This design was run with a modified .lib file in place of the original IHP SG13G2 PDK's. Gate delays, capacitances and power were changed (see the excerpt below), so these are not the results of the original IHP SG13G2. The PDK's .lef, .gds and wire RC files are unchanged.

## src/rtl/msrh_br_upd_arb.sv

```systemverilog
// Branch-update arbiter: per-pipe FIFOs, round-robin grant onto one registered update port.
// Define MSRH_BR_UPD_ARB_PERF_EN to build the saturating conflict counter.
module msrh_br_upd_arb #(
  parameter int unsigned REQ_NUM    = 2,
  parameter int unsigned FIFO_DEPTH = 4,
  parameter int unsigned CMT_ID_W   = 6,
  parameter int unsigned GRP_ID_W   = 4,
  parameter int unsigned VADDR_W    = 39,
  parameter int unsigned BR_MASK_W  = 8,
  localparam int unsigned PW        = CMT_ID_W + GRP_ID_W + 4 + VADDR_W,
  localparam int unsigned TAG_W     = $clog2(BR_MASK_W)
) (
  input  logic                         i_clk,
  input  logic                         i_reset,
  input  logic [REQ_NUM-1:0]           i_req_valid,
  input  logic [REQ_NUM*PW-1:0]        i_req_payload,
  input  logic [REQ_NUM*BR_MASK_W-1:0] i_req_br_mask,
  output logic [REQ_NUM-1:0]           o_req_ready,
  input  logic                         i_flush,
  input  logic                         i_kill_valid,
  input  logic [TAG_W-1:0]             i_kill_brtag,
  input  logic                         i_resolve_valid,
  input  logic [TAG_W-1:0]             i_resolve_brtag,
  output logic                         o_upd_valid,
  output logic [PW-1:0]                o_upd_payload,
  output logic [15:0]                  o_perf_conflict_cnt
);

  localparam int unsigned PTR_W = $clog2(FIFO_DEPTH);
  localparam int unsigned CNT_W = PTR_W + 1;
  localparam int unsigned RR_W  = (REQ_NUM > 1) ? $clog2(REQ_NUM) : 1;

  logic [REQ_NUM-1:0][FIFO_DEPTH-1:0][PW-1:0]        pld_q, pld_d;
  logic [REQ_NUM-1:0][FIFO_DEPTH-1:0][BR_MASK_W-1:0] mask_q, mask_d;
  logic [REQ_NUM-1:0][FIFO_DEPTH-1:0]                vld_q, vld_d;
  logic [REQ_NUM-1:0][PTR_W-1:0]                     rptr_q, rptr_d;
  logic [REQ_NUM-1:0][PTR_W-1:0]                     wptr_q, wptr_d;
  logic [REQ_NUM-1:0][CNT_W-1:0]                     cnt_q, cnt_d;
  logic [RR_W-1:0]                                   rr_q, rr_d;
  logic                                              upd_valid_q, upd_valid_d;
  logic [PW-1:0]                                     upd_pld_q, upd_pld_d;

  logic [REQ_NUM-1:0]         head_live, push, pop;
  logic [REQ_NUM-1:0][PW-1:0] head_pld;
  logic [BR_MASK_W-1:0]       kill_bit, resolve_bit;
  logic                       found;
  logic [RR_W-1:0]            win;

  assign kill_bit    = i_kill_valid ? (BR_MASK_W'(1) << i_kill_brtag) : '0;
  assign resolve_bit = i_resolve_valid ? (BR_MASK_W'(1) << i_resolve_brtag) : '0;

  // A head being killed this cycle is already treated as dead so it cannot win.
  always_comb begin
    for (int i = 0; i < REQ_NUM; i++) begin
      o_req_ready[i] = (cnt_q[i] != CNT_W'(FIFO_DEPTH));
      head_pld[i]    = pld_q[i][rptr_q[i]];
      head_live[i]   = (cnt_q[i] != '0) && vld_q[i][rptr_q[i]] &&
                       ((mask_q[i][rptr_q[i]] & kill_bit) == '0);
    end
  end

  always_comb begin
    int unsigned     idx;
    logic [RR_W-1:0] cand;
    found = 1'b0;
    win   = '0;
    idx   = 0;
    cand  = '0;
    for (int k = 0; k < REQ_NUM; k++) begin
      idx  = (int'(rr_q) + k) % REQ_NUM;
      cand = RR_W'(idx);
      if (!found && head_live[cand]) begin
        found = 1'b1;
        win   = cand;
      end
    end
  end

  // Dead heads are reclaimed every cycle alongside whatever grant happens elsewhere.
  always_comb begin
    pld_d  = pld_q;
    mask_d = mask_q;
    vld_d  = vld_q;
    rptr_d = rptr_q;
    wptr_d = wptr_q;
    cnt_d  = cnt_q;
    push   = '0;
    pop    = '0;
    for (int i = 0; i < REQ_NUM; i++) begin
      for (int e = 0; e < FIFO_DEPTH; e++) begin
        if ((mask_q[i][e] & kill_bit) != '0) vld_d[i][e] = 1'b0;
        mask_d[i][e] = mask_q[i][e] & ~resolve_bit;
      end
      pop[i]  = (cnt_q[i] != '0) && (!head_live[i] || (found && (win == RR_W'(i))));
      push[i] = i_req_valid[i] && o_req_ready[i] &&
                ((i_req_br_mask[i*BR_MASK_W +: BR_MASK_W] & kill_bit) == '0);
      if (pop[i]) begin
        vld_d[i][rptr_q[i]] = 1'b0;
        rptr_d[i]           = rptr_q[i] + 1'b1;
      end
      if (push[i]) begin
        pld_d[i][wptr_q[i]]  = i_req_payload[i*PW +: PW];
        mask_d[i][wptr_q[i]] = i_req_br_mask[i*BR_MASK_W +: BR_MASK_W] & ~resolve_bit;
        vld_d[i][wptr_q[i]]  = 1'b1;
        wptr_d[i]            = wptr_q[i] + 1'b1;
      end
      cnt_d[i] = cnt_q[i] - CNT_W'(pop[i]) + CNT_W'(push[i]);
    end
    if (i_flush) begin
      vld_d  = '0;
      rptr_d = '0;
      wptr_d = '0;
      cnt_d  = '0;
    end
  end

  always_comb begin
    upd_valid_d = found && !i_flush;
    upd_pld_d   = upd_pld_q;
    rr_d        = rr_q;
    for (int i = 0; i < REQ_NUM; i++) begin
      if (upd_valid_d && (win == RR_W'(i))) upd_pld_d = head_pld[i];
    end
    if (upd_valid_d) rr_d = (win == RR_W'(REQ_NUM - 1)) ? '0 : win + 1'b1;
  end

  always_ff @(posedge i_clk or posedge i_reset) begin
    if (i_reset) begin
      pld_q       <= '0;
      mask_q      <= '0;
      vld_q       <= '0;
      rptr_q      <= '0;
      wptr_q      <= '0;
      cnt_q       <= '0;
      rr_q        <= '0;
      upd_valid_q <= 1'b0;
      upd_pld_q   <= '0;
    end else begin
      pld_q       <= pld_d;
      mask_q      <= mask_d;
      vld_q       <= vld_d;
      rptr_q      <= rptr_d;
      wptr_q      <= wptr_d;
      cnt_q       <= cnt_d;
      rr_q        <= rr_d;
      upd_valid_q <= upd_valid_d;
      upd_pld_q   <= upd_pld_d;
    end
  end

  assign o_upd_valid   = upd_valid_q;
  assign o_upd_payload = upd_pld_q;

`ifdef MSRH_BR_UPD_ARB_PERF_EN
  logic [15:0] perf_q, perf_d;

  always_comb begin
    perf_d = perf_q;
    if (($countones(head_live) >= 2) && (perf_q != 16'hFFFF)) perf_d = perf_q + 16'd1;
  end

  always_ff @(posedge i_clk or posedge i_reset) begin
    if (i_reset) perf_q <= '0;
    else         perf_q <= perf_d;
  end

  assign o_perf_conflict_cnt = perf_q;
`else
  assign o_perf_conflict_cnt = 16'h0;
`endif

endmodule

```

## config.mk

```make
export PLATFORM = ihp-sg13g2
export DESIGN_NAME = msrh_br_upd_arb
export DESIGN_NICKNAME = d
export VERILOG_FILES = /design/src/rtl/msrh_br_upd_arb.sv
export SDC_FILE = /design/constraint.sdc
export NUM_CORES = 1
export LEC_CHECK = 0
export ABC_CLOCK_PERIOD_IN_PS = 6500
export BUFFER_PORTS_ARGS = -buffer_cell sg13g2_buf_4
export CAP_MARGIN = 40
export CORE_ASPECT_RATIO = 0.7
export CORE_MARGIN = 25
export CORE_UTILIZATION = 54
export DETAILED_ROUTE_END_ITERATION = 10
export LIB_FILES = /design/modified/sg13g2_stdcell_typ_1p20V_25C.lib
export MAX_ROUTING_LAYER = Metal4
export PLACE_DENSITY = 0.78
export SYNTH_ARGS = -nofsm -noshare
export SYNTH_HDL_FRONTEND = slang
export SYNTH_SLANG_ARGS = --single-unit
```

## constraint.sdc

```tcl
create_clock -name i_clk -period 6.5 [get_ports i_clk]
set_clock_uncertainty 0.05 [all_clocks]
set_input_delay 0.325 -clock i_clk [delete_from_list [all_inputs] [get_ports i_clk]]
set_output_delay 0.325 -clock i_clk [all_outputs]
set_load 0.1 [all_outputs]
```

## ihp-sg13g2_excerpts/config.mk

```make
# Excerpt of ihp-sg13g2/config.mk
# The design's config.mk overrides what is set with ?=.
export DONT_USE_CELLS += \
sg13g2_lgcp_1 \
sg13g2_sighold \
sg13g2_slgcp_1 \
sg13g2_dfrbp_2
export MIN_ROUTING_LAYER    ?= Metal2
export MAX_ROUTING_LAYER    ?= Metal5
```

## ihp-sg13g2_excerpts/tech.lef

```lef
# Excerpt of ihp-sg13g2/lef/sg13g2_tech.lef
LAYER Metal2
  TYPE ROUTING ;
  DIRECTION VERTICAL ;
  PITCH 0.48 ;
  WIDTH 0.20 ;
END Metal2
LAYER Metal3
  TYPE ROUTING ;
  DIRECTION HORIZONTAL ;
  PITCH 0.42 ;
  WIDTH 0.20 ;
END Metal3
LAYER Metal4
  TYPE ROUTING ;
  DIRECTION VERTICAL ;
  PITCH 0.48 ;
  WIDTH 0.20 ;
END Metal4
LAYER Metal5
  TYPE ROUTING ;
  DIRECTION HORIZONTAL ;
  PITCH 0.42 ;
  WIDTH 0.20 ;
END Metal5
# Excerpt of ihp-sg13g2/lef/sg13g2_stdcell.lef
SITE CoreSite
  CLASS CORE ;
  SIZE 0.48 BY 3.78 ;
END CoreSite
```

## ihp-sg13g2_excerpts/setRC.tcl

```tcl
# Excerpt of ihp-sg13g2/setRC.tcl
# kohm/um and pF/um, for estimates until the routed wires are extracted.
set_layer_rc -layer Metal2 -resistance 2.53519E-03 -capacitance 1.69121E-04
set_layer_rc -layer Metal3 -resistance 1.54329E-03 -capacitance 1.82832E-04
set_layer_rc -layer Metal4 -resistance 6.31424E-04 -capacitance 1.66454E-04
set_layer_rc -layer Metal5 -resistance 6.84051E-04 -capacitance 8.57431E-05
set_wire_rc -signal -resistance 2.07259E-03 -capacitance 1.73072E-04
set_wire_rc -clock -resistance 2.48603E-03 -capacitance 1.44812E-04
```

## ihp-sg13g2_excerpts/modified/cells.lib

```liberty
/* Modified .lib (not the original IHP SG13G2 values) */
/* Excerpt of the modified library that the flow read. Cells: for some kinds of gate, the type with
   the most total area after synthesis (run 1). Some cells of the worst setup path after layout (run
   1) are included. Some of that path's arcs have their delay table, with only the index points near
   the path's slews and loads. Of an arc's conditions, only those that set its delay on the path are
   kept. Further tables are examples, with their first few index points only. Everything else is
   left out. */
/* /design/modified/sg13g2_stdcell_typ_1p20V_25C.lib (modified) */
library (sg13g2_stdcell_typ_1p20V_25C) {
  delay_model : table_lookup;
  capacitive_load_unit (1,pf);
  leakage_power_unit : "1pW";
  time_unit : "1ns";
  voltage_unit : "1V";
  nom_voltage : 1.2;
  power_lut_template (POWER_7x7ds1) {
    variable_1 : input_transition_time;
    variable_2 : total_output_net_capacitance;
  }
  lu_table_template (TIMING_DELAY_7x7ds1) {
    variable_1 : input_net_transition;
    variable_2 : total_output_net_capacitance;
  }
  power_lut_template (passive_POWER_7x1ds1) {
    variable_1 : input_transition_time;
  }
  cell (sg13g2_a21oi_1) {
    area : 9.072;
    cell_leakage_power : 65.2519;
    pin (Y) {
      direction : "output";
      function : "!((A1*A2)+B1)";
    }
    pin (A1) {
      direction : "input";
      capacitance : 0.00280295;
      rise_capacitance : 0.00277691;
      fall_capacitance : 0.00282899;
    }
    pin (A2) {
      direction : "input";
      capacitance : 0.00283603;
      rise_capacitance : 0.00287911;
      fall_capacitance : 0.00279294;
    }
    pin (B1) {
      direction : "input";
      capacitance : 0.00267681;
      rise_capacitance : 0.00274238;
      fall_capacitance : 0.00261124;
    }
  }
  cell (sg13g2_a221oi_1) {
    area : 14.5152;
    pin (Y) {
      direction : "output";
      function : "!((A1*A2)+(B1*B2)+C1)";
      timing () {
        related_pin : "B2";
        timing_sense : negative_unate;
        timing_type : combinational;
        when : "(A1 * !A2 * B1 * !C1)";
        cell_rise (TIMING_DELAY_7x7ds1) {
          index_1 ("0.0186, 0.0966");
          index_2 ("0.001, 0.0234");
          values ( \
            "0.0611815, 0.174933", \
            "0.0776722, 0.192426" \
          );
        }
      }
    }
    pin (A1) {
      direction : "input";
      capacitance : 0.00275889;
      rise_capacitance : 0.00273536;
      fall_capacitance : 0.00278242;
    }
    pin (A2) {
      direction : "input";
      capacitance : 0.0027923;
      rise_capacitance : 0.00283721;
      fall_capacitance : 0.0027474;
    }
    pin (B1) {
      direction : "input";
      capacitance : 0.00271981;
      rise_capacitance : 0.00271208;
      fall_capacitance : 0.00272755;
    }
    pin (B2) {
      direction : "input";
      capacitance : 0.00280915;
      rise_capacitance : 0.00286928;
      fall_capacitance : 0.00274902;
    }
    pin (C1) {
      direction : "input";
      capacitance : 0.00265599;
      rise_capacitance : 0.00272803;
      fall_capacitance : 0.00258394;
    }
  }
  cell (sg13g2_and3_1) {
    area : 12.7008;
    cell_leakage_power : 68.9311;
    pin (X) {
      direction : "output";
      function : "(A*B*C)";
      timing () {
        related_pin : "A";
        timing_sense : positive_unate;
        timing_type : combinational;
        cell_rise (TIMING_DELAY_7x7ds1) {
          index_1 ("0.0186, 0.0966, 0.174");
          index_2 ("0.001, 0.0234, 0.039");
          values ( \
            "0.0683243, 0.125786, 0.159198", \
            "0.092492, 0.150342, 0.183972", \
            "0.110085, 0.169102, 0.202749" \
          );
        }
      }
    }
    pin (A) {
      direction : "input";
      capacitance : 0.00248501;
      rise_capacitance : 0.00247803;
      fall_capacitance : 0.00249197;
    }
    pin (B) {
      direction : "input";
      capacitance : 0.00246412;
      rise_capacitance : 0.0025054;
      fall_capacitance : 0.00242284;
    }
    pin (C) {
      direction : "input";
      capacitance : 0.00247203;
      rise_capacitance : 0.00252508;
      fall_capacitance : 0.00241898;
    }
  }
  cell (sg13g2_buf_1) {
    area : 7.2576;
    cell_leakage_power : 79.4282;
    pin (X) {
      direction : "output";
      function : "A";
      timing () {
        related_pin : "A";
        timing_sense : positive_unate;
        timing_type : combinational;
        cell_rise (TIMING_DELAY_7x7ds1) {
          index_1 ("0.0186, 0.0966, 0.174, 0.3294, 0.6408, 1.263");
          index_2 ("0.0234, 0.039, 0.0648");
          values ( \
            "0.0588106, 0.0810344, 0.117718", \
            "0.0761063, 0.0983663, 0.134992", \
            "0.0870973, 0.109315, 0.146002", \
            "0.103379, 0.125555, 0.162076", \
            "0.126994, 0.14898, 0.185455", \
            "0.160738, 0.182684, 0.218868" \
          );
        }
      }
    }
    pin (A) {
      direction : "input";
      capacitance : 0.00239919;
      rise_capacitance : 0.00243029;
      fall_capacitance : 0.00236809;
    }
  }
  cell (sg13g2_buf_4) {
    area : 14.5152;
    pin (X) {
      direction : "output";
      function : "A";
      timing () {
        related_pin : "A";
        timing_sense : positive_unate;
        timing_type : combinational;
        cell_rise (TIMING_DELAY_7x7ds1) {
          index_1 ("0.0186, 0.0966, 0.174");
          index_2 ("0.001, 0.0936");
          values ( \
            "0.03614, 0.0747007", \
            "0.0574066, 0.0965705", \
            "0.0724552, 0.11288" \
          );
        }
      }
    }
    pin (A) {
      direction : "input";
      capacitance : 0.00392428;
      rise_capacitance : 0.00409075;
      fall_capacitance : 0.00375782;
    }
  }
  cell (sg13g2_dfrbpq_1) {
    area : 48.9888;
    cell_leakage_power : 347.151;
    pin (Q) {
      direction : "output";
      function : "IQ";
      timing () {
        related_pin : "CLK";
        timing_sense : non_unate;
        timing_type : rising_edge;
        cell_rise (TIMING_DELAY_7x7ds1) {
          index_1 ("0.0186, 0.0966");
          index_2 ("0.001, 0.0234, 0.039");
          values ( \
            "0.0937872, 0.132934, 0.158923", \
            "0.11633, 0.155821, 0.18188" \
          );
        }
      }
    }
    pin (CLK) {
      direction : "input";
      capacitance : 0.00296356;
      rise_capacitance : 0.0031772;
      fall_capacitance : 0.0027143;
      internal_power () {
        rise_power (passive_POWER_7x1ds1) {
          index_1 ("0.0186, 0.0966");
          values ( \
            "0.00916884, 0.00884821" \
          );
        }
      }
    }
    pin (D) {
      direction : "input";
      capacitance : 0.00151899;
      rise_capacitance : 0.0015082;
      fall_capacitance : 0.0015298;
    }
    pin (RESET_B) {
      direction : "input";
      capacitance : 0.00544273;
      rise_capacitance : 0.00545335;
      fall_capacitance : 0.00543387;
    }
    ff (IQ,IQN) {
      clear : "RESET_B'";
      clocked_on : "CLK";
      next_state : "D";
    }
  }
  cell (sg13g2_inv_1) {
    area : 5.4432;
    cell_leakage_power : 35.2818;
    pin (Y) {
      direction : "output";
      function : "!(A)";
      timing () {
        related_pin : "A";
        timing_sense : negative_unate;
        timing_type : combinational;
        cell_rise (TIMING_DELAY_7x7ds1) {
          index_1 ("0.0186, 0.0966, 0.174");
          index_2 ("0.001, 0.0234");
          values ( \
            "0.0131614, 0.054334", \
            "0.0254934, 0.0815226", \
            "0.031654, 0.103059" \
          );
        }
      }
    }
    pin (A) {
      direction : "input";
      capacitance : 0.00232263;
      rise_capacitance : 0.00236455;
      fall_capacitance : 0.00228073;
    }
  }
  cell (sg13g2_mux2_1) {
    area : 18.144;
    cell_leakage_power : 187.218;
    pin (X) {
      direction : "output";
      function : "(!S*A0)+(S*A1)";
      timing () {
        related_pin : "S";
        timing_sense : negative_unate;
        timing_type : combinational;
        when : "(A0 * !A1)";
        cell_fall (TIMING_DELAY_7x7ds1) {
          index_1 ("0.0966, 0.174, 0.3294");
          index_2 ("0.001, 0.0234");
          values ( \
            "0.146193, 0.202297", \
            "0.164276, 0.22028", \
            "0.190215, 0.246299" \
          );
        }
      }
      internal_power () {
        related_pin : "S";
        rise_power (POWER_7x7ds1) {
          index_1 ("0.0186, 0.0966, 0.174");
          index_2 ("0.001, 0.0234");
          values ( \
            "0.00780602, 0.00813334", \
            "0.00772747, 0.00803819", \
            "0.00770064, 0.00795047" \
          );
        }
      }
    }
    pin (A0) {
      direction : "input";
      capacitance : 0.00258591;
      rise_capacitance : 0.0026254;
      fall_capacitance : 0.00254641;
    }
    pin (A1) {
      direction : "input";
      capacitance : 0.00268269;
      rise_capacitance : 0.00272202;
      fall_capacitance : 0.00264336;
    }
    pin (S) {
      direction : "input";
      capacitance : 0.00469679;
      rise_capacitance : 0.00473983;
      fall_capacitance : 0.00465375;
    }
  }
  cell (sg13g2_nand2_1) {
    area : 7.2576;
    cell_leakage_power : 45.4975;
    pin (Y) {
      direction : "output";
      function : "!(A*B)";
      timing () {
        related_pin : "A";
        timing_sense : negative_unate;
        timing_type : combinational;
        cell_rise (TIMING_DELAY_7x7ds1) {
          index_1 ("0.0186, 0.0966");
          index_2 ("0.001, 0.0234, 0.039");
          values ( \
            "0.0140852, 0.0538534, 0.0806595", \
            "0.0270975, 0.0802981, 0.10806" \
          );
        }
      }
    }
    pin (A) {
      direction : "input";
      capacitance : 0.00242418;
      rise_capacitance : 0.00245922;
      fall_capacitance : 0.00238914;
    }
    pin (B) {
      direction : "input";
      capacitance : 0.00250162;
      rise_capacitance : 0.00260067;
      fall_capacitance : 0.00240257;
    }
  }
  cell (sg13g2_nor2_1) {
    area : 7.2576;
    cell_leakage_power : 77.1189;
    pin (Y) {
      direction : "output";
      function : "!(A+B)";
      timing () {
        related_pin : "B";
        timing_sense : negative_unate;
        timing_type : combinational;
        cell_fall (TIMING_DELAY_7x7ds1) {
          index_1 ("0.0186, 0.0966");
          index_2 ("0.0234, 0.039");
          values ( \
            "0.0530932, 0.0779119", \
            "0.0862423, 0.113178" \
          );
        }
      }
    }
    pin (A) {
      direction : "input";
      capacitance : 0.00316231;
      rise_capacitance : 0.00313267;
      fall_capacitance : 0.00319195;
    }
    pin (B) {
      direction : "input";
      capacitance : 0.00303582;
      rise_capacitance : 0.00311248;
      fall_capacitance : 0.00295915;
    }
  }
  cell (sg13g2_nor3_1) {
    area : 9.072;
    pin (Y) {
      direction : "output";
      function : "!(A+B+C)";
      timing () {
        related_pin : "C";
        timing_sense : negative_unate;
        timing_type : combinational;
        cell_rise (TIMING_DELAY_7x7ds1) {
          index_1 ("0.0186, 0.0966, 0.174, 0.3294");
          index_2 ("0.0234, 0.039, 0.0648");
          values ( \
            "0.18425, 0.282612, 0.445015", \
            "0.20543, 0.304178, 0.467027", \
            "0.227266, 0.325788, 0.488799", \
            "0.270332, 0.37203, 0.535147" \
          );
        }
      }
    }
    pin (A) {
      direction : "input";
      capacitance : 0.00313142;
      rise_capacitance : 0.00308894;
      fall_capacitance : 0.00317389;
    }
    pin (B) {
      direction : "input";
      capacitance : 0.00314315;
      rise_capacitance : 0.00313316;
      fall_capacitance : 0.00315316;
    }
    pin (C) {
      direction : "input";
      capacitance : 0.00301471;
      rise_capacitance : 0.00309523;
      fall_capacitance : 0.00293419;
    }
  }
  cell (sg13g2_o21ai_1) {
    area : 9.072;
    cell_leakage_power : 63.32;
    pin (Y) {
      direction : "output";
      function : "!((A1+A2)*B1)";
      timing () {
        related_pin : "A2";
        timing_sense : negative_unate;
        timing_type : combinational;
        cell_fall (TIMING_DELAY_7x7ds1) {
          index_1 ("0.0186, 0.0966");
          index_2 ("0.039, 0.0648, 0.108");
          values ( \
            "0.102887, 0.15811, 0.250498", \
            "0.121554, 0.176897, 0.269405" \
          );
        }
      }
      internal_power () {
        related_pin : "B1";
        rise_power (POWER_7x7ds1) {
          index_1 ("0.0186, 0.0966, 0.174");
          index_2 ("0.001, 0.0234");
          values ( \
            "0.001519, 0.00197964", \
            "0.00138144, 0.00176794", \
            "0.00151444, 0.00163819" \
          );
        }
      }
    }
    pin (A1) {
      direction : "input";
      capacitance : 0.00360756;
      rise_capacitance : 0.00370667;
      fall_capacitance : 0.00350844;
    }
    pin (A2) {
      direction : "input";
      capacitance : 0.00357444;
      rise_capacitance : 0.00377447;
      fall_capacitance : 0.00337442;
    }
    pin (B1) {
      direction : "input";
      capacitance : 0.0034343;
      rise_capacitance : 0.00353059;
      fall_capacitance : 0.00333801;
    }
  }
  cell (sg13g2_or4_1) {
    area : 14.5152;
    cell_leakage_power : 91.8407;
    pin (X) {
      direction : "output";
      function : "(A+B+C+D)";
      timing () {
        related_pin : "A";
        timing_sense : positive_unate;
        timing_type : combinational;
        cell_rise (TIMING_DELAY_7x7ds1) {
          index_1 ("0.0186, 0.0966, 0.174");
          index_2 ("0.001, 0.0234, 0.039");
          values ( \
            "0.044583, 0.0905461, 0.119708", \
            "0.0730158, 0.118878, 0.14805", \
            "0.0926633, 0.139341, 0.168406" \
          );
        }
      }
    }
    pin (A) {
      direction : "input";
      capacitance : 0.00212204;
      rise_capacitance : 0.00213284;
      fall_capacitance : 0.00211124;
    }
    pin (B) {
      direction : "input";
      capacitance : 0.00204766;
      rise_capacitance : 0.00207645;
      fall_capacitance : 0.00201889;
    }
    pin (C) {
      direction : "input";
      capacitance : 0.0020208;
      rise_capacitance : 0.0020626;
      fall_capacitance : 0.001979;
    }
    pin (D) {
      direction : "input";
      capacitance : 0.00195348;
      rise_capacitance : 0.00203899;
      fall_capacitance : 0.00186797;
    }
  }
  cell (sg13g2_tielo) {
    area : 7.2576;
    cell_leakage_power : 54.9556;
    pin (L_LO) {
      direction : "output";
      function : "0";
    }
  }
  cell (sg13g2_xnor2_1) {
    area : 14.5152;
    cell_leakage_power : 87.6452;
    pin (Y) {
      direction : "output";
      function : "!(A^B)";
      timing () {
        related_pin : "A";
        timing_sense : non_unate;
        timing_type : combinational;
        cell_rise (TIMING_DELAY_7x7ds1) {
          index_1 ("0.0186, 0.0966, 0.174");
          index_2 ("0.001, 0.0234");
          values ( \
            "0.0489565, 0.167773", \
            "0.073744, 0.196725", \
            "0.0891425, 0.22173" \
          );
        }
      }
    }
    pin (A) {
      direction : "input";
      capacitance : 0.00618397;
      rise_capacitance : 0.00622048;
      fall_capacitance : 0.00614746;
    }
    pin (B) {
      direction : "input";
      capacitance : 0.00559714;
      rise_capacitance : 0.00562057;
      fall_capacitance : 0.00557371;
    }
  }
}
```

# results with the modified .lib
# Cells and area after synthesis (run 1), for the excerpt's cell types
synth_cells_by_type:
  columns: ["lib_cell", "n", "total_area_um2"]
  rows:
  - ["dfrbpq_1", 565, 27678.7]
  - ["mux2_1", 484, 8781.7]
  - ["o21ai_1", 120, 1088.6]
  - ["nand2_1", 121, 878.2]
  - ["a21oi_1", 85, 771.1]
  - ["buf_1", 97, 704.0]
  - ["buf_4", 41, 595.1]
  - ["nor2_1", 79, 573.4]
  - ["a221oi_1", 9, 130.6]
  - ["inv_1", 22, 119.8]
  - ["xnor2_1", 8, 116.1]
  - ["and3_1", 9, 114.3]
  - ["nor3_1", 12, 108.9]
  - ["or4_1", 3, 43.5]
  - ["tielo", 1, 7.3]
  - ["types not in the excerpt (15)", 331, 6957.2]
  - ["all cells", 1987, 48668.5]

# Cell delays on the worst setup path of the routed design (run 1)
# Loads are pin plus wire capacitance. Wire resistance can move a delay away from a plain table lookup.
layout_path_start:
  path_type: "input -> register"
  port_arrival_ns: 0.3250
layout_arcs:
  columns: ["lib_cell", "arc", "edges", "input_wire_delay_ns", "input_slew_ns", "load_cap_pF", "cell_delay_ns", "out_arrival_ns"]
  rows:
  - ["buf_4", "A to X", "rise to rise", 0.0001, 0.0001, 0.0306, 0.0431, 0.3681]
  - ["buf_1", "A to X", "rise to rise", 0.0008, 0.0230, 0.0324, 0.0724, 0.4413]
  - ["buf_1", "A to X", "rise to rise", 0.0002, 0.0702, 0.0405, 0.0943, 0.5358]
  - ["nor2_1", "B to Y", "rise to fall", 0.0005, 0.0867, 0.0323, 0.0970, 0.6333]
  - ["a221oi_1", "B2 to Y", "fall to rise", 0.0005, 0.0816, 0.0080, 0.1100, 0.7438]
  - ["o21ai_1", "A2 to Y", "rise to fall", 0.0001, 0.0939, 0.0511, 0.1458, 0.8897]
  - ["nor3_1", "C to Y", "fall to rise", 0.0017, 0.1585, 0.0429, 0.3458, 1.2371]
  - ["buf_1", "A to X", "rise to rise", 0.0002, 0.3984, 0.0409, 0.1329, 1.3702]
  - ["buf_1", "A to X", "rise to rise", 0.0011, 0.0883, 0.0506, 0.1123, 1.4836]
  - ["buf_1", "A to X", "rise to rise", 0.0014, 0.1076, 0.0362, 0.0955, 1.5805]
  - ["buf_1", "A to X", "rise to rise", 0.0007, 0.0781, 0.0539, 0.1150, 1.6962]
  - ["buf_1", "A to X", "rise to rise", 0.0009, 0.1143, 0.0514, 0.1179, 1.8150]
  - ["mux2_1", "S to X", "rise to fall", 0.0011, 0.1092, 0.0035, 0.1554, 1.9716]
layout_capture:
  arrival_ns: 1.9716
  t_required_ns: 6.5355
  path_slack_ns: 4.5639

# results with the modified .lib
==> metrics.md, run 1 <==
| Metric | Value |
|---|---|
| Status | `complete, but fails checks` |
| Failing checks | `fanout limit` |
| Crit path time final | `1.94 ns` |
| Sw Ratio | `roughly 25%` |
| GR Util Metal2 | `between 20% and 30%` |
| Yosys top cell by area | `dfrbpq_1` |
| Share of post-route cells with drive strength above 1 | `approximately 12%` |
| Global Route Metal3 Usage | `around 17%` |
| Ranking of synthesized cells by area | `dfrbpq_1 57%, mux2_1 18%, mux4_1 9.7%` |
| Cell mode on critical path | `buf_1` |
| FP Rows | `between 60 and 70` |
| Initial antenna violation count | `0` |
| Vias | `17068` |
| Cts-stage hold buffer count | `0` |
| Metal2 wire length | `between 50000 and 60000 um` |
| Slew HR | `between 80% and 90%` |
| First-pass GRT wire length | `approximately 150000 um` |
| Port Buffers | `190` |
| Core Box Area | `just under 90000 um2` |
| Pwr per Cell Area | `219 nW/um2` |
| Die height | `301 um` |
| Syn Area/Cell | `around 24 um2` |
| Final wirelength | `between 90000 and 100000 um` |
| Register area | `27700 um2` |
| Final Cycle Share | `~30%` |
| TritonRoute pass-1 iters | `4` |
| Seq pwr share | `around 47%` |
| N_diodes | `0` |
| Ys Warns | `1` |
| CTS tree | `done` |
| Number of global-route vias before repair | `around 19000` |
| Metal4 wire length | `2140 um` |
| Crit path DAT | `1.97 ns` |
| Highest-delay cell along the critical path | `nor3_1` |
| Routed length on Metal3 | `around 44000 um` |
| # fillers | `3958` |
| Die X-Extent | `between 400 and 500 um` |
| GR Util All Layers | `14.0%` |
| Net switching power | `about 3.0 mW` |
| Die area | `123000 um2` |
| Post_cts resized | `0` |
| Clock sinks | `565` |
| Metal4 usage | `0.255%` |
| Top cell type's share of synthesized area | `between 50% and 60%` |
| Drt wl/cell | `around 41 um` |
| Comb pwr share | `a little under a quarter` |
| Multi-input combinational cell area | `around 19000 um2` |
| Gpl congestion | `roughly 0.62` |
| Startpoint types | `input pin` |
| Synthesis-to-layout area growth | `14.7%` |
| CTS Buf Count | `88` |
| Max cap viols | `0` |
| Final hold vios | `0` |
| GRT overflow | `0` |
| Number of library cell types mapped by synthesis | `30` |
| Internal power | `9.16 mW` |
| H-Tree Depth | `4` |
| Setup TNS | `0 ns` |
| Slowest stage delay, CP | `0.35 ns` |
| Syn Inst Count | `approximately 2000` |
| Clock power share | `between 20% and 30%` |
| IO Pins | `between 200 and 250` |
| Final setup viols | `0` |
| Slew Limit Fails | `0` |
| Initial DRC Count | `between 900 and 1000` |
| Worst-case clock buffer depth | `3` |
| Max Clock Freq | `~0.52 GHz` |
| Worst slew pin tran | `0.479 ns` |
| RSZ-0062 raised after global routing | `false` |
| Post-route insts no fill | `approximately 2400` |
| Post-detail-place hpwl | `~74000 um` |
| Utilization of the core after routing | `a little over three fifths` |
| GRT busiest layer | `Metal2` |
| Starting Density | `54.5%` |
| Pin count of the biggest net entering global routing | `17` |
| Synth Cell Area | `around 49000 um2` |
| Placed cell count | `2255` |
| CP max FO | `8` |
| Critical Path RT | `6.54 ns` |
| Clk root buf | `buf_16` |
| Sequential element share of the synthesized area | `56.9%` |
| Worst setup EP type | `flop` |
| Peak supply drop | `a little under 0.004 V` |
| Leakage | `~2300 nW` |
| Max-fanout violation count | `1` |
| Post-route antenna net violation count | `0` |
| Clk Latency, worst-skew pair | `about 0.16 ns` |
| Nets | `~2500` |
| Drt drc | `0` |
| Seq cells post-synth | `565` |
| Vias per cell | `between 7 and 8` |
| Clk pin slew, worst setup/hold paths | `about 0.01 ns` |
| Well-tap cell count | `0` |
| Hold crit path type | `reg2reg` |
| CP Cell Sequence | `buf_4 -> buf_1 -> buf_1 -> nor2_1 -> a221oi_1 -> o21ai_1 -> nor3_1 -> buf_1 -> buf_1 -> buf_1 -> buf_1 -> buf_1 -> mux2_1` |
| Postcts setup bufs | `0` |
| CP Class | `in2reg` |
## final timing paths
check	start	to	slack, ns	cells after the start
setup / recovery	i_kill_brtag[0]	pld_q[187]	4.56	13
hold / removal	mask_q[40]	mask_q[40]	0.13	2
setup reg to reg	rptr_q[2]	o_upd_payload[27]	4.58	11
hold reg to reg	mask_q[40]	mask_q[40]	0.13	2
max in group asynchronous	i_reset	pld_q[175]	5.32	9
min in group asynchronous	i_reset	pld_q[207]	0.33	3
## per-stage QoR
step / instance area [um2] / power (mW) / hold WS, ns / setup WS, ns
final: 55800 / 12.2 / 0.126 / 4.56
after floorplan: 48800 / 7.80 / 0.111 / 2.94
after global placement: 51400 / 8.47 / 0.118 / 4.55
after global routing: 55800 / 12.6 / 0.134 / 4.47
after detailed placement: 51400 / 8.57 / 0.123 / 4.43
after CTS: 55800 / 12.2 / 0.124 / 4.64
## metal layers
layer   vias to the layer above  part of all wire (%)
Metal5                        -                     0
Metal4                        0                   2.2
Metal3                      341                    46
Metal2                     8288                    52
Metal1                     8439                     -
## critical path: cells and delay by family
family / cells / cell delay [ns]
compound gates: 2 / 0.26
mux: 1 / 0.16
simple gates: 2 / 0.45
buf+inv: 8 / 0.77
## registers in the layout, summed over array words and instances (netlist names)
name / cells
cnt_q: 6
mask_q: 64
o_upd_payload: 53
o_upd_valid: 1
pld_q: 424
rptr_q: 4
rr_q: 1
vld_q: 8
wptr_q: 4
## kinds of logic after synthesis
kind of cell              Yosys count  synth area share [%]
DFF                               565                  56.9
AOI/OAI and AO/OA                 253                  5.01
muxes                             608                  27.8
other                               1                0.0149
buffers and inverters             228                  4.56
and+or+nand+nor                   324                  5.56
xor gates and xnor gates            8                 0.239
## layout by cell type (no fill, tap or decap), drive strengths merged, types with 13 or more instances in the layout
cell type | Yosys | layout
mux2 | 484 | 484
o21ai | 120 | 120
nand2 | 121 | 121
inv | 22 | 23
nor2 | 79 | 79
nand2b | 42 | 42
buf | 206 | 556
nand3 | 19 | 19
a22oi | 26 | 26
a21oi | 85 | 85
dfrbpq | 565 | 565
tielo | 1 | 16
a21o | 13 | 13
mux4 | 124 | 124
## cell type report
type	instances	area share, %
Clock buffer	97	7.88
Multi-Input combinational cell	1193	33.6
Sequential cell	565	49.6
Tie cell	16	0.208
Timing Repair Buffer	459	8.44
Clock inverter	1	0.0195
Inverter	22	0.218
## power by group through the flow
stage	clock, mW	combinational, mW	sequential [mW]
finish	3.62	2.86	5.72
global route	3.74	3.04	5.81
CTS	3.62	2.87	5.72
detailed placement	0	2.85	5.72
global placement	0	2.80	5.68
floorplan	0	1.70	6.10
## synthesized netlist by cell type (all sizes together)
master	number
tielo	1
buf	206
nand4	10
nand2b	42
a21oi	85
nand3	19
or4	3
and2	12
and3	9
a22oi	26
nor2	79
nor3	12
o21ai	120
nand3b	3
and4	2
dfrbpq	565
a221oi	9
mux4	124
xnor2	8
mux2	484
nor4	4
nor2b	8
a21o	13
inv	22
nand2	121
Note: power is estimated with default switching activity, not from simulation.
==> run 2: changes to the inputs <==
- ABC_CLOCK_PERIOD_IN_PS: 6500 -> 1700
- clock period: 6.5 -> 1.7 ns (I/O delays scaled with it)
# results with the modified .lib
==> run 2 against run 1 <==
  * The run still ends with fanout limit unresolved
  * Clock power grew to 3.8 times the previous value
  * First-iteration DRC count increased by 5.5%
  * Cell count is 6.7% higher
  * Sequential power rose to 3.9 times the previous value
  * Critical endpoint is now o_upd_payload[22]
  * Largest cell class unchanged
  * Global-route usage grew 0.81 points
  * Power increased to 3.9 times the previous value
  * Critical path depth is 1 lower
==> metrics.md, run 2 (synthesis gave the netlist of run 1 again) <==
| Metric | Value |
|---|---|
| Post-detail-place hpwl | `77800 um (was 74500 um)` |
| Final hold vios | `0 (unchanged)` |
| Flop2flop setup slack | `0.15 ns (was 4.58 ns)` |
| Placed cell count | `2292 (was 2255)` |
| Worst-case clock buffer depth | `3 (unchanged)` |
| Vias | `17961 (was 17068)` |
| Fin worst setup slack | `0.147 ns (was 4.56 ns)` |
| Share of post-route cells with drive strength above 1 | `13.0% (was 12.4%)` |
| Post-route insts no fill | `2511 (was 2353)` |
| TritonRoute pass-1 iters | `5 (was 4)` |
| Post-Place Worst Slack | `0.249 ns (was 4.43 ns)` |
| Clk pin slew, worst setup/hold paths | `0.01 ns (about the same)` |
| FP Rows | `66 (unchanged)` |
| CTS tree | `done (unchanged)` |
| CTS Buf Count | `88 (unchanged)` |
| Crit path DAT | `1.58 ns (was 1.97 ns)` |
| Die X-Extent | `409 um (unchanged)` |
| Number of global-route vias before repair | `19957 (was 18845)` |
| Slew Limit Fails | `0 (unchanged)` |
| Worst slew pin tran | `0.443 ns (was 0.479 ns)` |
| Peak supply drop | `0.0156 V (was 0.00391 V)` |
| Worst setup path start | `rptr_q[0] (was i_kill_brtag[0])` |
| CP max FO | `8 (unchanged)` |
| Commonest cells after routing, fill and taps aside | `565 x dfrbpq_1, 484 x mux2_1, 272 x buf_1, 194 x buf_4, 124 x mux4_1 (was 565 x dfrbpq_1, 484 x mux2_1, 269 x buf_1, 190 x buf_4, 124 x mux4_1)` |
| GRT overflow | `0 (unchanged)` |
| Placed Area | `51800 um2 (was 51400 um2)` |
| Well-tap cell count | `0 (unchanged)` |
| Clk root buf | `buf_16 (unchanged)` |
| Final setup viols | `0 (unchanged)` |
| Leakage | `2160 nW (was 2260 nW)` |
| Core Box Area | `89300 um2 (unchanged)` |
| Final instance area | `58200 um2 (was 55800 um2)` |
| Crit path time final | `1.55 ns` |
| Status | `complete, but fails checks (unchanged)` |
| Setup TNS | `0 ns (unchanged)` |
| Stages on the worst setup path | `12 (was 13)` |
| Die height | `301 um (unchanged)` |
| Final wirelength | `103000 um (was 97400 um)` |
| # fillers | `3772 (was 3958)` |
| Clk Latency, worst-skew pair | `0.15 ns (was 0.16 ns)` |
| Worst setup EP type | `flop (unchanged)` |
| Starting Density | `54.5% (unchanged)` |
| Slowest stage delay, CP | `0.23 ns (was 0.35 ns)` |
| RSZ-0062 raised after global routing | `false (unchanged)` |
| Hold crit path type | `in2reg (was reg2reg)` |
| H-Tree Depth | `4 (unchanged)` |
| Crit Reg-Reg Endpoint | `o_upd_payload[22] (was o_upd_payload[27])` |
| Final Cycle Share | `about 91%` |
| Max reg flops | `424 (unchanged)` |
| Max-fanout violation count | `1 (unchanged)` |
| Max cap viols | `0 (unchanged)` |
| Nets | `2638 (was 2480)` |
| GR Util All Layers | `14.9% (was 14.0%)` |
| Post-route antenna net violation count | `0 (unchanged)` |
| Slew HR | `82.3% (was 80.9%)` |
| IO Pins | `207 (unchanged)` |
| Pwr per Cell Area | `809 nW/um2 (was 219 nW/um2)` |
| Utilization of the core after routing | `65.1% (was 62.5%)` |
| Worst r2r src | `rptr_q[0] (was rptr_q[2])` |
| Gpl congestion | `0.651 (was 0.625)` |
| Vias per cell | `7.15 (was 7.25)` |
| Die area | `123000 um2 (unchanged)` |
| Drt drc | `0 (unchanged)` |
| Startpoint types | `flop (was input pin)` |
| Cell mode on critical path | `buf_1 (unchanged)` |
| First-pass GRT wire length | `155000 um (was 147000 um)` |
| Synthesis-to-layout area growth | `19.6% (was 14.7%)` |
| CP Cell Sequence | `buf_1 -> buf_1 -> mux4_1 -> nor2b_1 -> nand4_1 -> nor4_2 -> buf_2 -> buf_1 -> buf_1 -> o21ai_1 -> o21ai_1 -> mux2_1 (was buf_4 -> buf_1 -> buf_1 -> nor2_1 -> a221oi_1 -> o21ai_1 -> nor3_1 -> buf_1 -> buf_1 -> buf_1 -> buf_1 -> buf_1 -> mux2_1)` |
| CP delay by family, top | `buffers and inverters (unchanged)` |
| Commonest non-fill, non-tap cell in the layout | `dfrbpq_1 (unchanged)` |
| Drt wl/cell | `40.9 um (was 41.4 um)` |
| Clock sinks | `565 (unchanged)` |
| N_diodes | `0 (unchanged)` |
| Port Buffers | `190 (unchanged)` |
| CP Class | `reg2reg (was in2reg)` |
| Bufs and invs on worst path | `5 (was 8)` |
| Worst R2R Path Depth | `12 (was 11)` |
| Worst setup path end | `o_upd_payload[22] (was pld_q[187])` |
| Critical Path RT | `1.73 ns (was 6.54 ns)` |
| Initial DRC Count | `1036 (was 982)` |
| Initial antenna violation count | `0 (unchanged)` |
| Highest-delay cell along the critical path | `nor4_2 (was nor3_1)` |
| Pin count of the biggest net entering global routing | `17 (unchanged)` |
| Max Clock Freq | `0.644 GHz` |
| Failing checks | `fanout limit (unchanged)` |
| Largest register by flop count | `pld_q (unchanged)` |
-- run 2: worst min path at each step --
stage	slack, ns	end	cells past startpoint	start
after floorplan	0.11	mask_q[38]	2	mask_q[38]
after global placement	0.12	mask_q[58]	2	mask_q[58]
after detailed placement	0.13	mask_q[58]	2	mask_q[58]
after CTS	0.002	pld_q[58]	2	i_req_payload[5]
after global routing	0.009	pld_q[164]	2	i_req_payload[5]
final	0.03	pld_q[58]	2	i_req_payload[5]
-- run 2: repair_timing --
item / 4_1_cts / 5_1_grt
endpoints found under the hold margin: 455 / 0
resized for setup: 0 / 0
hold buffers: 121 / 0
setup buffers: 0 / 0
-- run 2: final cells by class --
cell class                      count  area, um2  share of cell area, %
Sequential cell                   565      27700                   47.6
Timing Repair Buffer              617       7080                   12.2
Inverter                           22        132                  0.228
Clock buffer                       97       4400                   7.56
Tie cell                           16        116                  0.200
Multi-Input combinational cell   1193      18800                   32.3
Clock inverter                      1       10.9                 0.0187
-- run 2: metrics by stage --
step	hold slack, ns	total power [mW]
after floorplan	0.111	29.6
after global placement	0.122	32.6
after detailed placement	0.128	32.9
after CTS	0.00231	47.1
after global routing	0.00880	48.6
final	0.0328	47.1
-- run 2: routing by layer --
layer	share of wire [%]	wire length, um	GRT usage (%)
Metal3	46	46900	17.8
Metal4	2.6	2690	0.200
Metal2	52	53100	25.8
Metal5	0	0	-
-- run 2: where the power goes --
group	switching [mW]	internal (mW)	total, mW
logic	5.70	5.52	11.2
clock network	4.24	9.58	13.8
registers	1.90	20.2	22.1
total	11.8	35.3	47.1
